### src/rtl/seg7_scan_ctrl.sv
// -----------------------------------------------------------------------------
// seg7_scan_ctrl
//
// Time-multiplexed scan controller for a two-digit 7-segment display.
// A two-digit segment pattern is accepted over a valid/ready handshake into a
// one-slot pending register. The pending pattern moves into the shadow
// register only when a frame starts, so a frame always shows one consistent
// pattern. Each frame is DIG0 (units), an optional blank gap, DIG1 (tens) and
// another optional blank gap.
//
// Ports:
//   clk        in   clock
//   rstn       in   synchronous reset, active-low
//   en         in   1 = scan, 0 = blank display and park the FSM in IDLE
//   s_valid    in   input pattern valid
//   s_ready    out  pending slot empty (registered)
//   s_data     in   {tens[13:7], units[6:0]}, active-high, bit6=a .. bit0=g
//   seg_out    out  shared segment bus, active-high (registered)
//   dig_en_n   out  digit enables, active-low, [0]=units, [1]=tens (registered)
//   frame_done out  one-cycle pulse in the first cycle of each new frame
// -----------------------------------------------------------------------------
module seg7_scan_ctrl #(
    parameter int ON_CYCLES  = 4,
    parameter int GAP_CYCLES = 1,
    parameter int BLANK_LZ   = 1
) (
    input  logic        clk,
    input  logic        rstn,
    input  logic        en,
    input  logic        s_valid,
    output logic        s_ready,
    input  logic [13:0] s_data,
    output logic [6:0]  seg_out,
    output logic [1:0]  dig_en_n,
    output logic        frame_done
);

    localparam logic [2:0] ST_IDLE = 3'd0;
    localparam logic [2:0] ST_DIG0 = 3'd1;
    localparam logic [2:0] ST_GAP0 = 3'd2;
    localparam logic [2:0] ST_DIG1 = 3'd3;
    localparam logic [2:0] ST_GAP1 = 3'd4;

    localparam int MAXC = (ON_CYCLES > GAP_CYCLES) ? ON_CYCLES : GAP_CYCLES;
    localparam int TW   = $clog2(MAXC + 1);

    // The timer holds "cycles remaining minus one" in the current state, so a
    // state is left on the edge where the timer reads zero.
    localparam logic [TW-1:0] ZERO_T   = TW'(0);
    localparam logic [TW-1:0] ONE_T    = TW'(1);
    localparam logic [TW-1:0] ON_LOAD  = TW'(ON_CYCLES - 1);
    localparam logic [TW-1:0] GAP_LOAD = TW'((GAP_CYCLES > 0) ? (GAP_CYCLES - 1) : 0);

    logic [2:0]    state_r;
    logic [2:0]    state_nxt_s;
    logic [TW-1:0] timer_r;
    logic [TW-1:0] timer_nxt_s;
    logic          boundary_s;
    logic          enter_dig0_s;

    logic          pend_full_r;
    logic          pend_full_nxt_s;
    logic [13:0]   pend_r;
    logic [13:0]   pend_nxt_s;
    logic [13:0]   shadow_r;
    logic [13:0]   shadow_nxt_s;
    logic          xfer_s;
    logic          commit_s;

    logic          s_ready_r;
    logic [6:0]    seg_out_r;
    logic [6:0]    seg_nxt_s;
    logic [1:0]    dig_en_n_r;
    logic [1:0]    dig_nxt_s;
    logic          frame_done_r;

    assign s_ready    = s_ready_r;
    assign seg_out    = seg_out_r;
    assign dig_en_n   = dig_en_n_r;
    assign frame_done = frame_done_r;

    // Tens digit after optional leading-zero suppression (7'h7E is "0").
    function automatic logic [6:0] tens_seg(input logic [6:0] tens);
        if ((BLANK_LZ != 0) && (tens == 7'h7E)) begin
            tens_seg = 7'h00;
        end else begin
            tens_seg = tens;
        end
    endfunction

    // Scan sequencing: next state, timer reload/decrement, frame boundary.
    always_comb begin
        state_nxt_s  = state_r;
        timer_nxt_s  = timer_r;
        boundary_s   = 1'b0;
        enter_dig0_s = 1'b0;
        if (!en) begin
            state_nxt_s = ST_IDLE;
            timer_nxt_s = ZERO_T;
        end else begin
            case (state_r)
                ST_IDLE: begin
                    state_nxt_s  = ST_DIG0;
                    timer_nxt_s  = ON_LOAD;
                    enter_dig0_s = 1'b1;
                end
                ST_DIG0: begin
                    if (timer_r != ZERO_T) begin
                        timer_nxt_s = timer_r - ONE_T;
                    end else if (GAP_CYCLES > 0) begin
                        state_nxt_s = ST_GAP0;
                        timer_nxt_s = GAP_LOAD;
                    end else begin
                        state_nxt_s = ST_DIG1;
                        timer_nxt_s = ON_LOAD;
                    end
                end
                ST_GAP0: begin
                    if (timer_r != ZERO_T) begin
                        timer_nxt_s = timer_r - ONE_T;
                    end else begin
                        state_nxt_s = ST_DIG1;
                        timer_nxt_s = ON_LOAD;
                    end
                end
                ST_DIG1: begin
                    if (timer_r != ZERO_T) begin
                        timer_nxt_s = timer_r - ONE_T;
                    end else if (GAP_CYCLES > 0) begin
                        state_nxt_s = ST_GAP1;
                        timer_nxt_s = GAP_LOAD;
                    end else begin
                        state_nxt_s  = ST_DIG0;
                        timer_nxt_s  = ON_LOAD;
                        boundary_s   = 1'b1;
                        enter_dig0_s = 1'b1;
                    end
                end
                ST_GAP1: begin
                    if (timer_r != ZERO_T) begin
                        timer_nxt_s = timer_r - ONE_T;
                    end else begin
                        state_nxt_s  = ST_DIG0;
                        timer_nxt_s  = ON_LOAD;
                        boundary_s   = 1'b1;
                        enter_dig0_s = 1'b1;
                    end
                end
                default: begin
                    state_nxt_s = ST_IDLE;
                    timer_nxt_s = ZERO_T;
                end
            endcase
        end
    end

    // Pending slot and shadow: accept when empty, commit on every DIG0 entry.
    // A transfer needs an empty slot and a commit needs a full one, so the two
    // can never collide.
    always_comb begin
        xfer_s          = s_valid && s_ready_r;
        commit_s        = enter_dig0_s && pend_full_r;
        shadow_nxt_s    = shadow_r;
        pend_full_nxt_s = pend_full_r;
        pend_nxt_s      = pend_r;
        if (commit_s) begin
            shadow_nxt_s    = pend_r;
            pend_full_nxt_s = 1'b0;
        end else if (xfer_s) begin
            pend_nxt_s      = s_data;
            pend_full_nxt_s = 1'b1;
        end else begin
            pend_full_nxt_s = pend_full_r;
        end
    end

    // Output decode from the next state and next shadow so the registered
    // outputs change on the same edge as the state.
    always_comb begin
        seg_nxt_s = 7'h00;
        dig_nxt_s = 2'b11;
        case (state_nxt_s)
            ST_DIG0: begin
                seg_nxt_s = shadow_nxt_s[6:0];
                dig_nxt_s = 2'b10;
            end
            ST_DIG1: begin
                seg_nxt_s = tens_seg(shadow_nxt_s[13:7]);
                dig_nxt_s = 2'b01;
            end
            default: begin
                seg_nxt_s = 7'h00;
                dig_nxt_s = 2'b11;
            end
        endcase
    end

    // State, data and output registers with synchronous active-low reset.
    always_ff @(posedge clk) begin
        if (!rstn) begin
            state_r      <= ST_IDLE;
            timer_r      <= ZERO_T;
            pend_full_r  <= 1'b0;
            pend_r       <= 14'h0000;
            shadow_r     <= 14'h0000;
            s_ready_r    <= 1'b1;
            seg_out_r    <= 7'h00;
            dig_en_n_r   <= 2'b11;
            frame_done_r <= 1'b0;
        end else begin
            state_r      <= state_nxt_s;
            timer_r      <= timer_nxt_s;
            pend_full_r  <= pend_full_nxt_s;
            pend_r       <= pend_nxt_s;
            shadow_r     <= shadow_nxt_s;
            s_ready_r    <= !pend_full_nxt_s;
            seg_out_r    <= seg_nxt_s;
            dig_en_n_r   <= dig_nxt_s;
            frame_done_r <= boundary_s;
        end
    end

endmodule
### config.mk
export PLATFORM = asap7
export DESIGN_NAME = seg7_scan_ctrl
export DESIGN_NICKNAME = d
export VERILOG_FILES = /design/src/rtl/seg7_scan_ctrl.sv
export SDC_FILE = /design/constraint.sdc
export NUM_CORES = 1
export LEC_CHECK = 0
export ABC_AREA = 1
export ABC_CLOCK_PERIOD_IN_PS = 400
export BUFFER_PORTS_ARGS = -buffer_cell BUFx2_ASAP7_75t_R
export CORE_MARGIN = 2
export CORE_UTILIZATION = 41
export CORNER = TC
export CTS_CLUSTER_DIAMETER = 50
export DETAILED_ROUTE_END_ITERATION = 10
export PLACE_DENSITY = 0.7
export SLEW_MARGIN = 20
export SYNTH_ARGS = -nofsm -noshare
export SYNTH_HDL_FRONTEND = slang
export SYNTH_SLANG_ARGS = --single-unit
### constraint.sdc
# times in ps, capacitances in fF
create_clock -name clk -period 400 [get_ports clk]
set_clock_uncertainty 20 [all_clocks]
set_input_delay 20 -clock clk [delete_from_list [all_inputs] [get_ports clk]]
set_output_delay 20 -clock clk [all_outputs]
set_load 0.5 [all_outputs]
Word level (Yosys, flattened, before mapping)
Index checks and enable logic that the tools add are counted.

word-level totals
  flip-flop bits (word level) = 46
  input port bits = 18
  output and inout port bits = 11
  word-level logic and storage cells = 46

operators by class
  add/sub/neg operators = 1
  eq/ne operators = 7
  multiplexer cells = 18
  bitwise operators = 1
  reduce and logical (&&, ||, !) cells = 10

operators with widths
  cell                                                  number
  2-to-1 mux 3 bit                                      7
  one-hot mux 3 bit (5 select lines)                    1
  2-to-1 mux 14 bit                                     1
  one-hot mux 7 bit (2 select lines)                    1
  equality test 3 x 2 -> 1 bit (second input constant)  3
  one-hot mux 3 bit (3 select lines)                    1
  equality test 7 bit (second input constant)           1
  2-to-1 mux 7 bit                                      1
  equality test 3 x 1 -> 1 bit (second input constant)  2
  2-to-1 mux 1 bit                                      4
  one-hot mux 2 bit (2 select lines)                    1
  AND reduction 2 bit                                   2
  OR reduction 2 bit                                    2
  equality test 3 bit (second input constant)           1
  zero test 3 bit                                       1
  AND reduction 3 bit                                   1
  nonzero test 3 bit                                    1
  subtractor 3 x 1 -> 3 bit (second input constant)     1
  logical AND 1 bit                                     2
  one-hot mux 1 bit (2 select lines)                    1
  zero test 1 bit                                       1
  inverter 1 bit                                        1

Logic depth before layout (Yosys ltp)
Gate-level depths: netlist (run 1).

  depth after elaboration = 9
  gate-level depth with buffers = 10
  gate-level depth less buffers = 9

Worst setup path before layout (run 1)
No wires, ideal clock.

  kind = register to register
  from = reg timer_r[0]
  to = reg pend_r[2]
  library setup time = 17.2 ps
  data arrival time = 271.0 ps
  required time = 362.8 ps
  slack = 91.8 ps
  stages on the path, launching flop included = 9
  buffers on the path = 2
  clock period less this slack = 308.2 ps
  cell sequence = DFFHQNx1 > NAND2x2 > OAI21x1 > NAND2x2 > AND3x1 > BUFx6f > BUFx6f > AO21x1 > AND2x2

on the way
  longest elaborated chain between the ends = 7

ends and longest elaborated chain
  element                             line  source
  from (decl)                         56    logic [TW-1:0] timer_r;
  from (signal assigned)              212   timer_r <= timer_nxt_s;
  nonzero test 3 bit                  140   if (timer_r != ZERO_T) begin
  2-to-1 mux 1 bit                    140
  one-hot mux 1 bit (2 select lines)  101   case (state_r)
  2-to-1 mux 1 bit                    97    if (!en) begin
  logical AND 1 bit                   162   commit_s = enter_dig0_s && pend_full_r;
  inverter 1 bit (no line)            --
  AND reduction 2 bit (no line)       --
  to (signal assigned)                214   pend_r <= pend_nxt_s;
  to (decl)                           63    logic [13:0] pend_r;

Every way passes these cells.
A chain may end at the register's enable or synchronous reset.

Worst setup path after layout (run 1)
  from = reg state_r[1]
  to = reg pend_r[2]

on the way
  longest elaborated chain between the ends = 6
  elaborated cells between the ends (all ways) = 7
  those cells by class = eq/ne: 1; mux: 2; bitwise: 1; reduce/logical: 3

ends and longest elaborated chain
  element                                                        line  source
  from (decl)                                                    54    logic [2:0] state_r;
  from (signal assigned)                                         211   state_r <= state_nxt_s;
  equality test 3 bit / zero test 3 bit (equally long branches)  101
  one-hot mux 1 bit (2 select lines) *                           101
  2-to-1 mux 1 bit *                                             97
  logical AND 1 bit *                                            162
  inverter 1 bit (no line) *                                     --
  AND reduction 2 bit (no line) *                                --

Mark *: on every way between the ends. The rest lies on a longest branch, timed or not.

==> reports/qor.csv, run 1 <==
stage,metric,value,unit
run_status,status,"finished, final reports clean",
sta,"Min Clock Period, post-route",357,ps
floorplan,I/O pin cnt,29,
drt,routed wire length per instance,1.33,um
power_and_ir_drop,Clk network pwr share,0.300,
power_and_ir_drop,Switch Pwr,0.0782,mW
global_route,GRT Max-Usage Layer,M2,
synth,syn avg cell area,0.133,sq um
job,max cap viols,0,
cells_and_area,multi-input combinational cell area,17.3,sq um
drt,M3 WL,235,um
synth,"count leader, synth",DFFHQNx1,
sta,Tightest Pin Transition,108,ps
power_and_ir_drop,combinational share of power,0.182,
cts,TritonCTS clock tree,done,
synth,Synth warnings,1,
drt,M4 Wirelength,37,um
cells_and_area,fillers,387,
cts,# clock sinks,46,
power_and_ir_drop,internal power,0.208,mW
global_route,vias in the first global route,1998,
place,Port-buffer cells,28,
power_and_ir_drop,Leak,34.9,nW
sta,max frequency,2.80,GHz
global_route,first-pass GRT wire length,893,um
power_and_ir_drop,worst vdd ir,0.00184,V
cells_and_area,post-route core utilization,0.528,
setup_path,critical path type,flip-flop to flip-flop,
floorplan,# rows,32,
floorplan,die area,169,sq um
setup_path,CP endpoint kind,flip-flop,
synth,post-synthesis sequential area ratio,0.403,
cells_and_area,ant diodes,0,
synth,Synth Instances,251,
floorplan,core area,77.0,sq um
sta,Final Max Slew Viols,0,
drt,Final ANT Viol Nets,0,
power_and_ir_drop,Pwr per Cell Area,7040,nW/um^2
power_and_ir_drop,Seq pwr share,0.518,
synth,synth cell count leaders,"46 x DFFHQNx1, 29 x INVx1, 25 x NOR2x1, 23 x AND2x2, 23 x OAI21x1",
drt,final wirelength,515,um
floorplan,DIE WIDTH,13.0,um
place,post-DP HPWL,388,um
sta,Fin. Hold Viols,0,
synth,post-synth cell types,25,
floorplan,die height,13.0,um
floorplan,Initial Util,0.433,
drt,DR iter-0 viols,43,
cts,Clock Tree Buf Depth,2,
setup_path,Setup crit start kind,flip-flop,
place,GPL Wtd Cong,0.542,
global_route,GRT Resource Usage Total,0.0401,
cts,clock-pin slew on the worst setup and hold paths,40,ps
setup_path,Crit Path Max Fanout,29,
sta,TNS Setup,0,ps
cts,CTS Root Cell,BUFx2,
synth,Yosys top cell by area,DFFHQNx1,
power_and_ir_drop,Sw Ratio,0.273,
sta,relative slew slack,0.662,
cells_and_area,FF+latch area,13.4,sq um
drt,wl on M2,219,um
setup_path,Crit path arrival time,396,ps
synth,fraction of registers with async set/reset,0,
cells_and_area,share of cells above drive strength 1,0.392,
sta,RSZ-0062 raised after global routing,false,
sta,endpoints failing setup,0,
synth,synth top area cells,"DFFHQNx1 40%, OAI21x1 8.1%, NOR2x1 6.6%",
global_route,M2 Resource Use GR,0.0880,
drt,drt first pass iters,3,
synth,Synth top area share,0.403,
worst_hold_path,HP Class,input port to flip-flop,
synth,area of the mapped netlist,33.3,sq um
drt,number of vias per cell,5.27,
drt,total number of vias,2045,
cts,clock latency on the worst-skew pair,56,ps
sta,fin crit share,0.893,
global_route,M3 GRT Util,0.0750,
synth,post-synthesis register bit count,46,
global_route,GRT overflow,0,
drt,DRC,0,
global_route,largest net degree at the start of global routing,30,
cts,Num CTS Buffers,5,
cts,PostCTS Resize Cnt,0,
cells_and_area,synthesis-to-layout area growth,22.0,%
synth,net count after synthesis,269,
global_route,GR Util M4,0.0178,
cts,H-tree depth,2,
setup_path,Worst Path Required,439,ps
synth,ys flop type,DFFHQNx1,
cells_and_area,NumNets Final,341,
kinds of logic (layout without fill, tap and decap cells):
group | after synthesis | after routing | synth area share
AND/OR/NAND/NOR | 102 | 102 | 0.330
AO/OA/AOI/OAI | 58 | 58 | 0.184
flip-flops | 46 | 46 | 0.403
buffers and inverters | 44 | 117 | 0.0779
XOR/XNOR | 1 | 1 | 0.00481
flip-flops by register name, indices dropped and copies added, names as in the netlist, 2 cells and up:
| register | cells |
|---|---|
| shadow_r | 14 |
| pend_r | 14 |
| state_r | 3 |
| timer_r | 3 |
| dig_en_n | 2 |
| seg_out | 7 |
area by class of cell:
cell class | instances | area share
Multi-Input combinational cell | 161 | 0.426
Clock inverter | 1 | 0.00179
Clock buffer | 7 | 0.0215
Inverter | 34 | 0.0391
Tap cell | 64 | 0.0459
Sequential cell | 46 | 0.330
Timing Repair Buffer | 75 | 0.136
path summary, 6_finish.rpt:
check	startpoint	slack, ps	cells after the start	to
max	state_r[1]	43	9	pend_r[2]
min	en	1	4	frame_done
max reg2reg	state_r[1]	43	9	pend_r[2]
min reg2reg	pend_r[13]	47	3	shadow_r[13]
power by group through the flow:
stage / combinational, mW / clock, mW / sequential (mW)
after global routing: 0.0550 / 0.0908 / 0.149
after global placement: 0.0449 / 0 / 0.154
after floorplan: 0.0408 / 0 / 0.154
after CTS: 0.0524 / 0.0863 / 0.148
final: 0.0520 / 0.0858 / 0.148
after detailed placement: 0.0452 / 0 / 0.154
routing by layer:
metal / share of wire / vias to the layer above
M1: - / 939
M2: 0.43 / 1042
M3: 0.46 / 45
M4: 0.072 / 19
M5: 0.043 / 0
M6: 0 / 0
M7: 0 / -
cell usage in the layout (no fill, tap or decap), drive strengths merged:
cell type,synthesis,routed
BUF,10,82
AOI21,10,10
NOR2,28,28
OA211,3,3
XOR2,1,1
AND4,2,2
NAND3,11,11
INV,34,35
OAI21,23,23
AND2,23,23
AND3,1,1
NAND2,27,27
AO21,21,21
AND5,1,1
OA21,1,1
OR3,3,3
DFFHQN,46,46
NOR3,6,6
critical path, cell delays in order, from the launching register on:
cell      delay [ps]
DFFHQNx1          75
NAND2x2           28
NOR2x2            44
NAND2x2           27
AND3x1            27
BUFx3             48
NOR2x1            22
AO21x1            25
AND2x2            19
BUFx2             18
per-stage QoR:
step	power (mW)	instances	setup slack (ps)	cell area, sq um	hold slack [ps]
floorplan	0.195	251	91.8	33.3	2.75
global placement	0.199	337	68.4	36.6	28.6
detailed placement	0.200	337	65.9	36.6	29.4
CTS	0.287	388	42.9	40.6	0.706
global route	0.294	388	31.1	40.6	0.285
finish	0.286	388	42.7	40.6	1.43
repair_timing:
action	in CTS	in global routing
endpoints found under the hold margin	27	0
setup buffers	0	0
hold buffers	43	0
No activity file was read; power rests on OpenSTA's default activity.
==> inputs of run 2 (changes only) <==
- CORE_UTILIZATION: 41 -> 35
- PLACE_DENSITY: 0.7 -> 0.63
==> run 2 against run 1 <==
  * Clock power is 15% lower
  * Routed wire length is 3.9% higher
  * Critical path depth stayed put
  * Maximum frequency is 0.50% higher
  * Sequential power hardly changed
  * Register-to-register slack better by 2 ps
  * First-iteration DRC count is 86% higher
  * Largest power group unchanged
  * Highest routed layer unchanged
==> reports/qor.csv, run 2 (synthesis results as in run 1) <==
stage,metric,value,unit
cts,clock-pin slew on the worst setup and hold paths,44,ps
drt,Final ANT Viol Nets,0,
cts,Hold Buf Count CTS,45,
global_route,GRT overflow,0,
cts,PostCTS Resize Cnt,0,
drt,final wirelength,535,um
global_route,GRT Resource Usage Total,0.0359,
floorplan,Initial Util,0.365,
setup_path,Crit path arrival time,393,ps
drt,DR iter-0 viols,80,
cells_and_area,multi-input combinational cell area,17.3,sq um
sta,endpoints failing setup,0,
place,placed cell count,343,
sta,Fin. Hold Viols,0,
power_and_ir_drop,Clk network pwr share,0.267,
drt,drt first pass iters,4,
cts,Clock Tree Buf Depth,2,
power_and_ir_drop,Switch Pwr,0.0805,mW
setup_path,Worst R2R Setup Slack,44,ps
power_and_ir_drop,worst vdd ir,0.00223,V
setup_path,Worst Path Required,438,ps
place,GPL Wtd Cong,0.558,
drt,routed wire length per instance,1.35,um
drt,M3 WL,249,um
drt,Top Layer Used,M5,
job,max cap viols,0,
cells_and_area,"commonest non-fill, non-tap cells in the layout","78 x BUFx2, 46 x DFFHQNx1, 29 x INVx1, 25 x NOR2x1",
cts,H-tree depth,2,
place,Port-buffer cells,28,
setup_path,FF-to-FF Start,state_r[1],
sta,RSZ-0062 raised after global routing,false,
floorplan,die height,13.8,um
setup_path,reg2reg path depth,9,
floorplan,core area,91.3,sq um
sta,TNS Setup,0,ps
cells_and_area,fillers,477,
cts,Num CTS Buffers,5,
sta,Tightest Pin Transition,105,ps
sta,relative slew slack,0.670,
power_and_ir_drop,Pwr per Cell Area,6710,nW/um^2
sta,fin crit share,0.889,
worst_hold_path,HP Class,input port to flip-flop,
global_route,vias in the first global route,2067,
cells_and_area,synthesis-to-layout area growth,22.4,%
sta,"Min Clock Period, post-route",356,ps
cts,# clock sinks,46,
drt,total number of vias,2143,
power_and_ir_drop,Leak,34.7,nW
floorplan,DIE WIDTH,13.8,um
floorplan,I/O pin cnt,29,
floorplan,die area,189,sq um
setup_path,critical path endpoint,pend_r[8],
power_and_ir_drop,Sw Ratio,0.294,
cells_and_area,FF+latch area,13.4,sq um
cts,clock latency on the worst-skew pair,58,ps
place,post-DP HPWL,400,um
global_route,largest net degree at the start of global routing,30,
cts,setup bufs post-CTS,0,
run_status,status,"finished, final reports clean",
setup_path,Crit Path Max Fanout,29,
power_and_ir_drop,total power,0.274,mW
cells_and_area,fin cells,396,
cts,TritonCTS clock tree,done,
setup_path,RR Endpoint,pend_r[8],
drt,M4 Wirelength,26,um
sta,Final Max Slew Viols,0,
power_and_ir_drop,Seq pwr share,0.541,
cts,CTS Root Cell,BUFx2,
sta,max frequency,2.81,GHz
cells_and_area,ant diodes,0,
drt,wl on M2,243,um
cells_and_area,NumNets Final,343,
drt,number of vias per cell,5.41,
power_and_ir_drop,internal power,0.193,mW
cells_and_area,"commonest non-fill, non-tap cell in the layout",BUFx2,
floorplan,# rows,35,
global_route,first-pass GRT wire length,913,um
drt,DRC,0,
setup_path,critical path type,flip-flop to flip-flop,
setup_path,CP endpoint kind,flip-flop,
worst_hold_path,WHS Path Cells,5,
power_and_ir_drop,combinational share of power,0.192,
cells_and_area,share of cells above drive strength 1,0.396,
setup_path,CP Launch Point,state_r[1],
setup_path,Setup crit start kind,flip-flop,
cells_and_area,post-route core utilization,0.446,
## run 2: changes by cell type in the layout (fill, tap and decap cells not counted), sizes merged
cell | before | now
BUF | 82 | 83
INV | 35 | 36
## run 2: power by group through the flow
stage	clock network [mW]	registers, mW	logic (mW)
5_1_grt	0.0783	0.149	0.0556
6_report	0.0730	0.148	0.0526
3_5_place_dp	0	0.154	0.0453
3_3_place_gp	0	0.154	0.0450
2_1_floorplan	0	0.154	0.0408
4_1_cts	0.0753	0.148	0.0529
## run 2: layout make-up
cell class | count | share of cell area
inverters | 34 | 0.0390
clock inverters | 2 | 0.00465
well taps | 70 | 0.0501
clock buffers | 6 | 0.0139
multi-input cells | 161 | 0.424
repair buffers | 77 | 0.139
flip-flops and latches | 46 | 0.329
## run 2: metal layers
metal  global-route usage  vias up
M4                 0.0125       17
M5                 0.0117        0
M7                      0        -
M3                 0.0706       59
M1                      -      943
M6                      0        0
M2                 0.0799     1124
## run 2: how the worst min path moves through the flow
stage	start	endpoint	slack (ps)
global placement	en	state_r[2]	28
detailed placement	en	state_r[2]	28
floorplan	en	state_r[2]	3
finish	s_data[12]	pend_r[12]	3
global route	s_data[12]	pend_r[12]	2
CTS	s_data[12]	pend_r[12]	1
## run 2: stage by stage
step                      hold slack (ps)  setup WS (ps)  area [sq um]
final                                2.90           44.5          40.8
after global routing                 2.46           29.8          40.8
after CTS                            1.11           43.4          40.8
after detailed placement             28.2           66.0          36.7
after global placement               27.9           67.5          36.7
after floorplan                      2.75           91.8          33.3
## run 2: worst max-delay path, cell delays in order (launching register included)
cell and delay [ps]:
DFFHQNx1 76, NAND2x2 28, NOR2x2 43, NAND2x2 26, AND3x1 28, BUFx3 49, NOR2x1 20, AO21x1 24
AND2x2 19, BUFx2 18
==> inputs of run 3 (changes only) <==
- ABC_CLOCK_PERIOD_IN_PS: 400 -> 455
- clock period: 400 -> 455 ps (I/O delays scaled with it)
==> run 3 against run 2 <==
  * Critical path depth down 1
  * Sequential share of layout area up 0.99 points
  * Core utilization down 1.3 points
  * Non-clock buffer count down 16
  * Routed wire length down 0.19%
  * Largest power group unchanged
  * Cell area down 2.9%
  * Flip-flop and latch count unchanged
  * Sequential power down 12%
  * Maximum frequency up 4.6%
  * First-iteration DRC count down 61%
==> reports/qor.csv, run 3 (synthesis results as in run 1) <==
stage,metric,value,unit
cells_and_area,"commonest non-fill, non-tap cell in the layout",BUFx2,
cts,Num CTS Buffers,5,
power_and_ir_drop,Leak,33.0,nW
floorplan,DIE WIDTH,13.8,um
cells_and_area,ant diodes,0,
sta,"Min Clock Period, post-route",340,ps
sta,Final Max Slew Viols,0,
setup_path,Setup crit start kind,flip-flop,
place,Port-buffer cells,28,
setup_path,CP endpoint kind,flip-flop,
setup_path,Crit Path Max Fanout,29,
place,dpl ws,119,ps
sta,max frequency,2.94,GHz
cells_and_area,share of cells above drive strength 1,0.365,
power_and_ir_drop,worst vdd ir,0.00143,V
setup_path,Crit path arrival time,379,ps
setup_path,Worst Path Required,494,ps
sta,endpoints failing setup,0,
place,post-DP HPWL,403,um
cells_and_area,synthesis-to-layout area growth,18.8,%
drt,DRC,0,
sta,Tightest Pin Transition,124,ps
cells_and_area,fillers,475,
sta,fin crit share,0.747,
drt,final wirelength,534,um
sta,Setup WS post-layout,115,ps
drt,wl on M2,241,um
floorplan,die area,189,sq um
cts,TritonCTS clock tree,done,
setup_path,FF-to-FF Start,state_r[1],
cts,CTS Root Cell,BUFx2,
place,placed cell count,342,
floorplan,I/O pin cnt,29,
cells_and_area,fin cells,380,
global_route,GRT Resource Usage Total,0.0362,
sta,Fin. Hold Viols,0,
drt,drt first pass iters,2,
floorplan,# rows,35,
cts,PostCTS Resize Cnt,0,
job,max cap viols,0,
setup_path,reg2reg path depth,8,
sta,RSZ-0062 raised after global routing,false,
floorplan,die height,13.8,um
global_route,first-pass GRT wire length,917,um
worst_hold_path,HP Class,input port to flip-flop,
floorplan,core area,91.3,sq um
sta,relative slew slack,0.612,
cts,# clock sinks,46,
worst_hold_path,WHS Path Cells,3,
cts,Clock Tree Buf Depth,2,
sta,TNS Setup,0,ps
cells_and_area,"commonest non-fill, non-tap cells in the layout","64 x BUFx2, 46 x DFFHQNx1, 29 x INVx1, 25 x NOR2x1",
drt,routed wire length per instance,1.41,um
setup_path,Worst R2R Setup Slack,115,ps
drt,Final ANT Viol Nets,0,
drt,total number of vias,2042,
drt,DR iter-0 viols,31,
cts,H-tree depth,2,
sta,Final Hold Slack,3.00,ps
setup_path,critical path type,flip-flop to flip-flop,
global_route,largest net degree at the start of global routing,30,
run_status,status,"finished, final reports clean",
worst_hold_path,hold wc startpoint,rstn,
global_route,GRT overflow,0,
cts,clock-pin slew on the worst setup and hold paths,41,ps
drt,M4 Wirelength,25,um
cts,clock latency on the worst-skew pair,55,ps
drt,number of vias per cell,5.37,
power_and_ir_drop,total power,0.237,mW
power_and_ir_drop,Pwr per Cell Area,5990,nW/um^2
drt,M3 WL,252,um
floorplan,Initial Util,0.365,
global_route,vias in the first global route,2033,
worst_hold_path,Worst Hold Path EP,s_ready,
cells_and_area,NumNets Final,327,
place,GPL Wtd Cong,0.542,
setup_path,RR Endpoint,pend_r[0],
-- run 3: stage by stage --
stage	utilization	cell area (sq um)
6_report	0.433	39.6
5_1_grt	0.433	39.6
4_1_cts	0.433	39.6
3_5_place_dp	0.401	36.7
3_3_place_gp	0.401	36.7
2_1_floorplan	-	33.3
-- run 3: power by group --
| part | total, mW | switching (mW) | internal, mW |
|---|---|---|---|
| combinational | 0.0436 | 0.0247 | 0.0188 |
| clock | 0.0633 | 0.0392 | 0.0240 |
| sequential | 0.130 | 0.00437 | 0.126 |
| total | 0.237 | 0.0683 | 0.169 |
-- run 3: critical path, cell delays in order (launching register included) --
cell and delay (ps):
DFFHQNx1 75, NAND2x2 27, NOR2x2 43, NAND2x2 27, AND3x1 28, BUFx3 47, NOR2x1 23, AO21x1 25
AND2x2 19
-- run 3: how the worst max path moves through the flow --
stage | startpoint | to | slack (ps)
after floorplan | timer_r[0] | pend_r[2] | 147
after global placement | timer_r[0] | seg_out[0] | 120
after detailed placement | timer_r[1] | seg_out[6] | 119
after CTS | timer_r[1] | seg_out[6] | 115
after global routing | timer_r[1] | seg_out[0] | 101
final | state_r[1] | pend_r[0] | 115
-- run 3: cell type report --
cell class,count,area (sq um),share of cell area
sequential,46,13.4,0.339
clock buffer,7,0.642,0.0162
tap,70,2.04,0.0516
multi-input combinational,161,17.3,0.437
timing repair buffer,61,4.49,0.113
inverter,34,1.59,0.0401
clock inverter,1,0.102,0.00258
-- run 3: timing repair --
action / 4_1_cts / 5_1_grt
setup buffers: 0 / 0
endpoints found under the hold margin: 19 / 0
hold buffers: 30 / 0
setup endpoints to repair: 0 / 0
-- run 3: metal layers --
| layer | track usage | vias up | share of wire |
|---|---|---|---|
| M5 | 0.0115 | 0 | 0.028 |
| M2 | 0.0808 | 1065 | 0.45 |
| M6 | 0 | 0 | 0 |
| M3 | 0.0711 | 50 | 0.47 |
| M7 | 0 | - | 0 |
| M4 | 0.0125 | 16 | 0.047 |
| M1 | - | 911 | - |
